### src/rtl/fp_add_seq.sv
// Multi-cycle minifloat adder/subtractor: 1 sign, EXP_W exponent, MAN_W mantissa with hidden 1.
// Serial alignment and normalisation, one bit per cycle, behind a start/busy/done handshake.
`timescale 1ns/1ps
module fp_add_seq #(
  parameter int unsigned EXP_W = 3,
  parameter int unsigned MAN_W = 4,
  parameter int unsigned BIAS  = 3
) (
  input  logic                       clk,
  input  logic                       rst_n,
  input  logic                       start,
  input  logic                       sub,
  input  logic [EXP_W+MAN_W:0]       op_a,
  input  logic [EXP_W+MAN_W:0]       op_b,
  output logic                       busy,
  output logic                       done,
  output logic [EXP_W+MAN_W:0]       result,
  output logic                       ovf,
  output logic                       unf
);
  localparam int unsigned W     = 1 + EXP_W + MAN_W;
  localparam int unsigned SIG_W = MAN_W + 1;
  localparam logic [EXP_W-1:0] EXP_MAX = '1;

  // The bias never enters the datapath; it only has to be a legal biased exponent.
  if (BIAS == 0 || BIAS > ((1 << EXP_W) - 1)) begin : g_bad_bias
    $error("fp_add_seq: BIAS out of range for EXP_W");
  end

  typedef enum logic [2:0] {S_IDLE, S_ALIGN, S_ADD, S_NORM, S_DONE} state_e;

  state_e             state_q, state_d;
  logic [SIG_W-1:0]   x_q, x_d, y_q, y_d;
  logic [SIG_W:0]     s_q, s_d;
  logic [EXP_W-1:0]   exp_q, exp_d, cnt_q, cnt_d;
  logic               sign_x_q, sign_x_d, sign_y_q, sign_y_d;
  logic [W-1:0]       result_q, result_d;
  logic               ovf_q, ovf_d, unf_q, unf_d, busy_q, busy_d, done_q, done_d;

  logic [EXP_W-1:0]   ea, eb;
  logic [MAN_W-1:0]   ma, mb;
  logic               sa, sb, a_big;

  assign ea    = op_a[MAN_W +: EXP_W];
  assign eb    = op_b[MAN_W +: EXP_W];
  assign ma    = op_a[MAN_W-1:0];
  assign mb    = op_b[MAN_W-1:0];
  assign sa    = op_a[W-1];
  assign sb    = op_b[W-1] ^ sub;
  assign a_big = {ea, ma} >= {eb, mb};

  // Next-state and datapath
  always_comb begin
    state_d  = state_q;
    x_d      = x_q;
    y_d      = y_q;
    s_d      = s_q;
    exp_d    = exp_q;
    cnt_d    = cnt_q;
    sign_x_d = sign_x_q;
    sign_y_d = sign_y_q;
    result_d = result_q;
    ovf_d    = ovf_q;
    unf_d    = unf_q;
    unique case (state_q)
      S_IDLE: begin
        if (start) begin
          ovf_d = 1'b0;
          unf_d = 1'b0;
          if (ea == '0) begin
            result_d = (eb == '0) ? '0 : {sb, op_b[W-2:0]};
            state_d  = S_DONE;
          end else if (eb == '0) begin
            result_d = op_a;
            state_d  = S_DONE;
          end else begin
            x_d      = a_big ? {1'b1, ma} : {1'b1, mb};
            y_d      = a_big ? {1'b1, mb} : {1'b1, ma};
            sign_x_d = a_big ? sa : sb;
            sign_y_d = a_big ? sb : sa;
            exp_d    = a_big ? ea : eb;
            cnt_d    = a_big ? (ea - eb) : (eb - ea);
            state_d  = (cnt_d != '0) ? S_ALIGN : S_ADD;
          end
        end
      end
      S_ALIGN: begin
        y_d   = y_q >> 1;
        cnt_d = cnt_q - EXP_W'(1);
        if (cnt_q == EXP_W'(1)) state_d = S_ADD;
      end
      S_ADD: begin
        // X is never smaller than Y, so the difference cannot go negative
        s_d     = (sign_x_q == sign_y_q) ? ({1'b0, x_q} + {1'b0, y_q})
                                         : ({1'b0, x_q} - {1'b0, y_q});
        state_d = S_NORM;
      end
      S_NORM: begin
        if (s_q == '0) begin
          result_d = '0;
          state_d  = S_DONE;
        end else if (s_q[SIG_W]) begin
          if (exp_q == EXP_MAX) begin
            result_d = {sign_x_q, {(W-1){1'b1}}};
            ovf_d    = 1'b1;
            state_d  = S_DONE;
          end else begin
            s_d   = s_q >> 1;
            exp_d = exp_q + EXP_W'(1);
          end
        end else if (!s_q[SIG_W-1]) begin
          if (exp_q == EXP_W'(1)) begin
            result_d = '0;
            unf_d    = 1'b1;
            state_d  = S_DONE;
          end else begin
            s_d   = s_q << 1;
            exp_d = exp_q - EXP_W'(1);
          end
        end else begin
          result_d = {sign_x_q, exp_q, s_q[MAN_W-1:0]};
          state_d  = S_DONE;
        end
      end
      S_DONE:  state_d = S_IDLE;
      default: state_d = S_IDLE;
    endcase
    busy_d = (state_d != S_IDLE);
    done_d = (state_d == S_DONE);
  end

  always_ff @(posedge clk or negedge rst_n) begin
    if (!rst_n) begin
      state_q  <= S_IDLE;
      x_q      <= '0;
      y_q      <= '0;
      s_q      <= '0;
      exp_q    <= '0;
      cnt_q    <= '0;
      sign_x_q <= 1'b0;
      sign_y_q <= 1'b0;
      result_q <= '0;
      ovf_q    <= 1'b0;
      unf_q    <= 1'b0;
      busy_q   <= 1'b0;
      done_q   <= 1'b0;
    end else begin
      state_q  <= state_d;
      x_q      <= x_d;
      y_q      <= y_d;
      s_q      <= s_d;
      exp_q    <= exp_d;
      cnt_q    <= cnt_d;
      sign_x_q <= sign_x_d;
      sign_y_q <= sign_y_d;
      result_q <= result_d;
      ovf_q    <= ovf_d;
      unf_q    <= unf_d;
      busy_q   <= busy_d;
      done_q   <= done_d;
    end
  end

  assign busy   = busy_q;
  assign done   = done_q;
  assign result = result_q;
  assign ovf    = ovf_q;
  assign unf    = unf_q;
endmodule

### config.mk
export PLATFORM = asap7
export DESIGN_NAME = fp_add_seq
export DESIGN_NICKNAME = d
export VERILOG_FILES = /design/src/rtl/fp_add_seq.sv
export SDC_FILE = /design/constraint.sdc
export NUM_CORES = 1
export LEC_CHECK = 0
export ABC_AREA = 1
export BUFFER_PORTS_ARGS = -buffer_cell BUFx2_ASAP7_75t_R
export CORE_MARGIN = 1
export CORE_UTILIZATION = 55
export CORNER = BC
export DETAILED_ROUTE_END_ITERATION = 8
export MAX_ROUTING_LAYER = M5
export PLACE_DENSITY = 0.8
export SYNTH_ARGS = -nofsm -noshare
export SYNTH_HDL_FRONTEND = slang
export SYNTH_SLANG_ARGS = --single-unit
export TNS_END_PERCENT = 30
### constraint.sdc
# times in ps, capacitances in fF
create_clock -name clk -period 205 [get_ports clk]
set_clock_uncertainty 5 [all_clocks]
set_input_delay 0 -clock clk [delete_from_list [all_inputs] [get_ports clk]]
set_output_delay 0 -clock clk [all_outputs]
set_load 2 [all_outputs]
Word-level counts from Yosys, hierarchy flattened
Cells that the tools add are included.
Word-level totals
  bits in read-only memories: 0
  output and inout port bits: 12
  memories kept: 0
  latch bits: 0
  input port bits: 20
  flip-flop bits (word level): 39
  memory bits (writable): 0
  logic and storage cells: 128
Operators by class
  $lt $le $gt $ge: 1
  shift operators: 0
  muxes and demuxes: 61
  $mul: 0
  $add $sub $neg: 7
  divide/modulo/power cells: 0
  bitwise operators: 3
  equal/unequal tests: 23
  reduce and logical (&&, ||, !) cells: 18
Operators by type and width (count)
  $mux W8: 9
  $mux W3: 22
  $mux W5: 5
  $mux W6: 4
  $ne A2 B2 Y1 const B: 9
  $pmux W8 S2: 1
  $reduce_and A5 Y1: 3
  $ne A3 B3 Y1 const B: 4
  $pmux W3 S2: 2
  $pmux W3 S4: 1
  $pmux W6 S2: 1
  $mux W1: 10
  $pmux W5 S2: 1
  $eq A3 B1 Y1 const B: 3
  $logic_not A3 Y1: 3
  $mux W4: 2
  $reduce_and A4 Y1: 2
  $reduce_and A8 Y1: 1
  $ge A7 B7 Y1: 1
  $add A5 B5 Y6: 1
  $eq A3 B2 Y1 const B: 2
  $eq A3 B3 Y1 const B: 2
  $logic_not A6 Y1: 1
  $reduce_and A6 Y1: 1
  15 further kinds: 22

Longest topological paths before layout
Gate-level depths: netlist of the first run.
  word-level depth: 9
  depth in mapped cells: 12
  mapped depth without buffers: 11

Worst setup path after synthesis of the first run
OpenSTA, ideal clock, no wires.
  path type: reg-to-reg
  start: register sign_y_q
  end: register s_q[3]
  library setup time: 14.7 ps
  arrival time: 210.2 ps
  data required time: 185.3 ps
  stages on the path, launching flop included: 9
  setup slack: -24.9 ps
  path buffers: 0
  clock period less this slack: 229.9 ps
  path through: DFFASRHQNx1 > XOR2x2 > NAND2x1 > AND2x2 > OAI21x1 > AOI21x1 > FAx1 > AOI21x1 > AO21x1
Between the ends
  longest elaborated chain between the ends: 3
Ends and longest elaborated chain
  start, declared: RTL line 36  | logic sign_x_q, sign_x_d, sign_y_q, sign_y_d;
  start signal, assigned: RTL line 155  | sign_y_q <= sign_y_d;
  $eq A1 B1 Y1: RTL line 94  | s_d = (sign_x_q == sign_y_q) ? ({1'b0, x_q} + {1'b0, y_q})
  $mux W6: RTL line 94
  $pmux W6 S2: RTL line 65  | unique case (state_q)
  end signal, assigned: RTL line 137  | s_q <= '0;
  end signal, assigned: RTL line 151  | s_q <= s_d;
  end, declared: RTL line 34  | logic [SIG_W:0] s_q, s_d;
Every way passes these cells.
A chain may end at the register's enable or synchronous reset.

Worst setup path in the final report of the first run
Ends and elaborated chain as after synthesis.

==> flow_summary.rst, run 1 <==
.. list-table::
   :header-rows: 1

   * - Metric
     - Value
   * - Main synth FF type
     - DFFASRHQNx1
   * - Vias in the first global route
     - 3818
   * - Cell area after synthesis
     - 47.82 µm²
   * - Share of the cycle needed by the critical path after routing
     - 108.7%
   * - Number of remaining DRC errors
     - 0
   * - Outcome
     - complete, but fails checks
   * - Endpoint of the worst-slack reg-to-reg timing path
     - s_q[3]
   * - Leading post-synthesis cells by cell area
     - DFFASRHQNx1 30%, NAND2x1 6.8%, NOR2x1 6.2%
   * - Combined global-route utilization of all metal layers
     - 13.85%
   * - Yosys top cell by area
     - DFFASRHQNx1
   * - Maximum buffer depth of the clock tree
     - 2
   * - Startpoint class of the critical path
     - flip-flop
   * - Final hold vios
     - 0
   * - Launching instance or port of the critical path
     - sign_y_q
   * - R2R cell count
     - 7
   * - Mean instance size in the synthesized netlist
     - 0.1245 µm²
   * - Clock-pin slew on the worst setup and hold paths
     - 29 ps
   * - CTS tree
     - built
   * - Sort of element at the end of the critical path
     - flip-flop
   * - Number of standard-cell rows in the floorplan
     - 34
   * - Power density relative to cell area
     - 48030 nW/µm²
   * - Final Net Count
     - 574
   * - Min-Delay Endpoint
     - result[0]
   * - Wire length per cell after detailed routing
     - 1.700 µm
   * - Minimum setup slack in the final design
     - -17.78 ps
   * - Vias after detailed routing
     - 3941
   * - Slack of the worst reg-to-reg path
     - -18 ps
   * - Width of the chip
     - 11.32 µm
   * - First-pass DRT Iterations
     - 3
   * - RSZ-0062 raised after global routing
     - true
   * - Post-synthesis cell type count
     - 43
   * - Core Area
     - 85.26 µm²
   * - DR WL M3
     - 566 µm
   * - Number of antenna diodes
     - 0
   * - Final global-route overflow total
     - 0
   * - Post-route antenna net violation count
     - 0
   * - Max-cap violations
     - 0
   * - M4 Routed Length
     - 115 µm
   * - Pin count of the biggest net entering global routing
     - 39
   * - Fin. max-slew vios
     - 0
   * - Failing checks
     - negative setup slack
   * - M2 Wirelength
     - 353 µm
   * - #FFs+latches synth
     - 38
   * - Placer's final routability congestion estimate
     - 0.6395
   * - Top Ports
     - 32
   * - Setup violators final
     - 6
   * - Number of levels in the clock H-tree
     - 2
   * - Detailed placer's ending HPWL
     - 813.1 µm
   * - Worst-Skew Late Latency
     - 40 ps
   * - Sequential power share
     - 19.4%
   * - Growth of design area from synthesis to finish
     - 30.67%
   * - Synth top area share
     - 30.12%
   * - Path type of the worst setup path
     - reg -> reg
   * - Worst Tran Pin Value
     - 138.6 ps
   * - Synthesis Warnings
     - 1
   * - DR vias/cell
     - 6.346
   * - Synth Instances
     - 384
   * - Area after detailed placement
     - 57.55 µm²
   * - Startpoint of the lowest-slack register-to-register path
     - sign_y_q
   * - Combinational Power Share
     - 74.3%
   * - Count of port buffers added during placement
     - 31
   * - Worst Path Arrival
     - 245 ps
   * - Proportion of layout cells with a drive suffix above 1
     - 41.77%
   * - Reported leakage power
     - 0.03474 µW
   * - Wire length of the first global-routing pass
     - 1743 µm
   * - CP max FO
     - 4
   * - Class of the tightest hold or removal check
     - in -> reg
   * - Clock power frac
     - 6.3%
   * - Number of buffers created by CTS
     - 5
   * - Most frequent standard cell in the layout excluding fill and tap cells
     - BUFx2
   * - Chip Height
     - 11.32 µm
   * - Initial Util
     - 56.09%
   * - Internal Power
     - 1619 µW
   * - Min-Delay Path Depth
     - 5
   * - Layout Utilization
     - 73.29%
   * - Max VDD drop
     - 14260 µV
   * - Initial DRC count
     - 64
   * - Fraction of the yosys area taken by sequential cells
     - 30.12%
   * - Switching power
     - 1382 µW
   * - Data required time of the critical path
     - 227 ps
   * - Highest attainable clock frequency
     - 4489 MHz
   * - Detailed-route wire length
     - 1056 µm
   * - Commonest cells after routing, fill and taps aside
     - 77 x BUFx2, 58 x BUFx3, 56 x INVx1, 38 x DFFASRHQNx1, 38 x TIEHIx1
   * - Root cell of the clock tree
     - BUFx2
   * - Post-layout minimum cycle time
     - 222.8 ps
   * - Net switching share of the total power
     - 46.05%
   * - Launch instance of the worst min-delay path
     - op_b[0]
   * - Floorplan die area
     - 128.2 µm²
   * - Final standard cell area without fillers
     - 62.49 µm²
   * - Number of sinks driven by the clock tree
     - 38
   * - Proportion of register bits with asynchronous set or reset after synthesis
     - 100.0%
   * - Tightest slew margin relative to the limit
     - 56.68%
==> logic make-up (layout without fill, tap and decap cells) <==
family,Yosys count,in the layout,synth area share (%)
flops,38,38,30.12
fa+ha+maj,5,5,1.677
xor+xnor,9,9,3.049
buf+inv,78,209,9.360
other cells,1,38,0.09146
simple gates,132,133,27.38
compound gates,121,121,28.32
==> power groups by stage <==
stage	clock, µW	combinational [µW]	sequential [µW]
2_1_floorplan	0	1610	579
3_3_place_gp	0	2070	584
3_5_place_dp	0	2100	588
4_1_cts	191	2170	579
5_1_grt	198	2320	591
6_report	190	2230	582
==> registers in the layout (all words and copies together) (netlist names), 2 cells and up <==
name / cells
cnt_q: 3
exp_q: 3
result: 8
s_q: 6
state_q: 2
x_q: 5
y_q: 5
==> layout make-up <==
| cell class | count | area [µm²] |
|---|---|---|
| repair buffers | 133 | 10.76 |
| flip-flops and latches | 38 | 14.41 |
| well taps | 68 | 1.983 |
| tie cells | 38 | 1.662 |
| fillers | 396 | 22.77 |
| clock inverters | 1 | 0.08748 |
| multi-input cells | 268 | 29.60 |
| clock buffers | 7 | 0.7727 |
| inverters | 68 | 3.222 |
==> repair_timing <==
| action | 4_1_cts | 5_1_grt |
|---|---|---|
| gates cloned | 1 | 0 |
| resized for setup | 4 | 5 |
| hold endpoints to repair | 59 | 0 |
| hold buffers | 41 | 0 |
| pin swaps | 3 | 10 |
| setup endpoints to repair | 15 | 17 |
| setup buffers | 1 | 4 |
==> synthesized netlist by cell type (2+ instances only) <==
cell and number:
XNOR2x2 3, FAx1 2, OAI21x1 14, NAND2x1 37
AOI22x1 8, AOI21x1 22, INVx3 2, AO32x1 4
AND3x1 13, AND2x2 17, DFFASRHQNx1 38, AO21x1 30
AO221x1 2, NOR2x1 34, BUFx3 2, INVx2 9
XOR2x2 5, NOR3x1 8, NOR2x2 4, INVx1 56
MAJx2 3, AO22x1 6, BUFx6f 3, NAND2x2 9
AND3x2 2, BUFx2 3, OR3x1 3, OA21x2 17
OAI22x1 7, AO21x2 8
==> stage by stage <==
stage          cells  setup WS (ps)  TNS, ps  hold slack [ps]  power, µW
2_1_floorplan    421         -22.67   -76.22           -21.90       2192
3_3_place_gp     566         -7.678   -17.63            13.53       2656
3_5_place_dp     566         -12.87   -32.46            13.88       2686
4_1_cts          617         -15.19   -41.41           0.9407       2935
5_1_grt          621         -28.10   -106.5           0.6412       3110
6_report         621         -17.78   -53.34            1.346       3002
==> worst max-delay path, stage by stage (launching register included) <==
cell	delay [ps]
DFFASRHQNx1	52
XNOR2x2	34
OR3x1	24
AOI21x1	14
AOI21x1	15
FAx1	41
AOI21x1	10
AO21x1	13
==> worst max path at each step <==
stage	end	slack, ps
after detailed placement	s_q[3]	-13
after CTS	s_q[3]	-15
final	s_q[3]	-18
after global routing	s_q[3]	-28
after global placement	s_q[3]	-8
after floorplan	s_q[3]	-23
==> per-layer routing <==
metal / vias to the layer above / GRT usage [%] / share of wire [%]
M4: 28 / 1.670 / 11
M5: 0 / 1.765 / 1.9
M7: - / - / 0
M2: 2095 / 23.67 / 33
M1: 1556 / - / -
M3: 262 / 23.99 / 54
M6: 0 / - / 0
Note: power is estimated with default switching activity, not from simulation.
==> inputs of run 2 (changes only) <==
--- a/config.mk
+++ b/config.mk
@@ -12,7 +12,7 @@
 export CORNER = BC
 export DETAILED_ROUTE_END_ITERATION = 8
 export MAX_ROUTING_LAYER = M5
-export PLACE_DENSITY = 0.8
+export PLACE_DENSITY = 0.83
 export SYNTH_ARGS = -nofsm -noshare
 export SYNTH_HDL_FRONTEND = slang
 export SYNTH_SLANG_ARGS = --single-unit
==> run 2 against run 1 <==
The run ends with negative hold slack, negative setup slack unresolved. Register-to-register slack improved by 2 ps. First-iteration DRC count up 78%. Setup slack better by 2.4 ps. Sequential share of layout area is 0.092 points higher. Combinational power is essentially flat. Clock power about the same. Largest cell class unchanged. Die area did not move. Largest power group unchanged. Non-clock buffer count decreased by 6.
==> flow_summary.rst, run 2 (synthesis gave the netlist of run 1 again) <==
.. list-table::
   :header-rows: 1

   * - Metric
     - Value
   * - Outcome
     - complete, but fails checks
   * - Failing checks
     - negative hold slack, negative setup slack
   * - Proportion of layout cells with a drive suffix above 1
     - 41.42% (-0.35 points)
   * - Reported leakage power
     - 0.03437 µW (-1.1%)
   * - Sort of element at the end of the critical path
     - flip-flop
   * - Endpoint of the worst-slack reg-to-reg timing path
     - s_q[4]
   * - Root cell of the clock tree
     - BUFx2
   * - Count of port buffers added during placement
     - 31 (unchanged)
   * - Number of buffers created by CTS
     - 5 (unchanged)
   * - Class of the tightest hold or removal check
     - in -> async
   * - DR vias/cell
     - 6.565 (+3.4%)
   * - Total power after layout
     - 3008 µW (+0.22%)
   * - Launching instance or port of the critical path
     - sign_y_q
   * - Maximum buffer depth of the clock tree
     - 2 (unchanged)
   * - Path type of the worst setup path
     - reg -> reg
   * - Max VDD drop
     - 14260 µV (about the same)
   * - Switching power
     - 1410 µW (+2.0%)
   * - Worst Path Arrival
     - 243 ps (-2 ps)
   * - Width of the chip
     - 11.32 µm (unchanged)
   * - Post-route antenna net violation count
     - 0 (unchanged)
   * - Commonest cells after routing, fill and taps aside
     - 76 x BUFx2, 55 x INVx1, 53 x BUFx3, 38 x DFFASRHQNx1, 38 x TIEHIx1
   * - Placer's final routability congestion estimate
     - 0.6597 (+3.2%)
   * - Sequential power share
     - 19.5% (about the same)
   * - Fill cell count
     - 391 (-1.3%)
   * - Cell type group with the largest total delay on the critical path
     - compound AO/OA/AOI/OAI gates
   * - CTS tree
     - built
   * - Final global-route overflow total
     - 0 (unchanged)
   * - Dpl ws
     - -14.55 ps (-1.687 ps)
   * - Post-layout minimum cycle time
     - 220.4 ps (-2.391 ps)
   * - RSZ-0062 raised after global routing
     - true
   * - Final standard cell area without fillers
     - 62.24 µm² (-0.40%)
   * - CP max FO
     - 3 (-1)
   * - Clock power frac
     - 6.4% (about the same)
   * - Number of flip-flops under the largest register name
     - 8 (unchanged)
   * - Chip Height
     - 11.32 µm (unchanged)
   * - Startpoint class of the critical path
     - flip-flop
   * - Fin. max-slew vios
     - 0 (unchanged)
   * - First-pass DRT Iterations
     - 4 (+1)
   * - Wire length per cell after detailed routing
     - 1.865 µm (+9.7%)
   * - Floorplan die area
     - 128.2 µm² (unchanged)
   * - Most frequent standard cell in the layout excluding fill and tap cells
     - BUFx2
   * - Min Hold Slack
     - -0.5428 ps (-1.889 ps)
   * - Final hold vios
     - 2 (+2)
   * - DR WL M3
     - 627 µm (+11%)
   * - Detailed placer's ending HPWL
     - 810 µm (-0.38%)
   * - Number of levels in the clock H-tree
     - 2 (unchanged)
   * - M2 Wirelength
     - 356 µm (+0.85%)
   * - Power density relative to cell area
     - 48330 nW/µm² (+0.62%)
   * - R2R cell count
     - 9 (+2)
   * - Worst path bufs/invs
     - 0 (unchanged)
   * - Worst-Skew Late Latency
     - 41 ps (about the same)
   * - Core Area
     - 85.26 µm² (unchanged)
   * - Number of sinks driven by the clock tree
     - 38 (unchanged)
   * - Count of cell instances traversed by the critical path
     - 9 (+2)
   * - Initial DRC count
     - 114 (+78%)
   * - Max-cap violations
     - 0 (unchanged)
   * - Tightest slew margin relative to the limit
     - 54.94% (-1.7 points)
   * - Setup violators final
     - 6 (unchanged)
   * - Clock-pin slew on the worst setup and hold paths
     - 29 ps (about the same)
   * - Number of remaining DRC errors
     - 0 (unchanged)
   * - M4 Routed Length
     - 134 µm (+17%)
   * - Minimum setup slack in the final design
     - -15.39 ps (+2.391 ps)
   * - Pin count of the biggest net entering global routing
     - 39 (unchanged)
   * - Growth of design area from synthesis to finish
     - 30.15%
   * - Top Ports
     - 32 (unchanged)
   * - Vias in the first global route
     - 3824 (+0.16%)
   * - Max incr delay on CP
     - 53 ps (about the same)
   * - Combinational Power Share
     - 74.1% (-0.2 points)
   * - Final Net Count
     - 569 (-0.87%)
   * - Capturing element of the worst setup path
     - s_q[4]
   * - Detailed-route wire length
     - 1149 µm (+8.8%)
   * - Number of standard-cell rows in the floorplan
     - 34 (unchanged)
   * - Initial Util
     - 56.09% (unchanged)
   * - Internal Power
     - 1599 µW (-1.3%)
   * - Area after detailed placement
     - 57.37 µm² (-0.30%)
   * - Data required time of the critical path
     - 227 ps (about the same)
   * - Slowest CP cell
     - DFFASRHQNx1
   * - Worst Tran Pin Value
     - 144.2 ps (+5.581 ps)
   * - Net switching share of the total power
     - 46.86% (+0.81 points)
   * - Share of the cycle needed by the critical path after routing
     - 107.5% (-1.2 points)
   * - Highest attainable clock frequency
     - 4537 MHz (+1.1%)
   * - Wire length of the first global-routing pass
     - 1832 µm (+5.1%)
   * - Startpoint of the lowest-slack register-to-register path
     - sign_y_q
   * - Number of antenna diodes
     - 0 (unchanged)
   * - Worst path cell trace
     - XOR2x2, NAND2x2, NAND2x1, AOI21x1, AOI21x1, FAx1, AO21x1, AND3x1, OAI22x1
   * - Cell type with the highest occurrence count on the critical path
     - AOI21x1
   * - Combined global-route utilization of all metal layers
     - 14.84% (+0.99 points)
   * - Vias after detailed routing
     - 4044 (+2.6%)
   * - Slack of the worst reg-to-reg path
     - -15 ps (+2 ps)
-- run 2: repair_timing --
action	4_1_cts	5_1_grt
cloned	0	2
pin swaps	3	8
gates resized for setup	2	9
setup buffers	2	1
hold endpoints to repair	59	0
endpoints found under the setup margin	13	17
hold buffers	40	0
-- run 2: final cells by class --
cell class,count,area [µm²],area share (%)
clock buffer,7,0.7727,1.242
clock inverter,1,0.08748,0.1405
inverter,68,3.251,5.224
multi-input combinational,269,29.86,47.97
sequential,38,14.41,23.14
tap,68,1.983,3.186
tie,38,1.662,2.670
timing repair buffer,127,10.22,16.42
-- run 2: how the worst min path moves through the flow --
stage | startpoint | endpoint | slack, ps | cells after the start
after detailed placement | op_b[2] | y_q[2] | 15 | 3
after global placement | op_b[2] | y_q[2] | 15 | 3
after CTS | op_b[0] | y_q[0] | 0.8 | 5
final | rst_n | cnt_q[0] | -0.5 | 4
after floorplan | rst_n | busy | -22 | 0
after global routing | op_b[0] | y_q[0] | 0.2 | 5
-- run 2: power groups by stage --
| stage | combinational, µW | clock [µW] | sequential (µW) |
|---|---|---|---|
| floorplan | 1610 | 0 | 579 |
| global placement | 2070 | 0 | 585 |
| detailed placement | 2090 | 0 | 588 |
| CTS | 2160 | 190 | 581 |
| global route | 2310 | 199 | 594 |
| finish | 2230 | 193 | 586 |
-- run 2: stage by stage --
step                      util [%]  setup TNS (ps)  hold WS, ps  cells
final                        73.00          -51.70      -0.5428    616
after global routing         73.00          -96.06       0.1953    616
after CTS                    72.14          -61.44       0.7851    614
after detailed placement     67.29          -36.45        14.91    564
after global placement       67.29          -17.22        14.56    564
after floorplan                  -          -76.22       -21.90    421
-- run 2: worst register-to-register path: cells and delay by family, from the launching register on --
family | cells | stage delay, ps
AOI/OAI and AO/OA | 4 | 58
xor gates and xnor gates | 1 | 34
adders and majority gates | 1 | 22
DFF | 1 | 53
and+or+nand+nor | 3 | 36
-- run 2: routing by layer --
layer | part of all wire (%) | vias to the layer above | global-route usage [%]
M2 | 31 | 2141 | 24.19
M7 | 0 | - | -
M4 | 12 | 35 | 1.863
M3 | 55 | 322 | 26.01
M6 | 0 | 0 | -
M1 | - | 1546 | -
M5 | 2.7 | 0 | 2.698
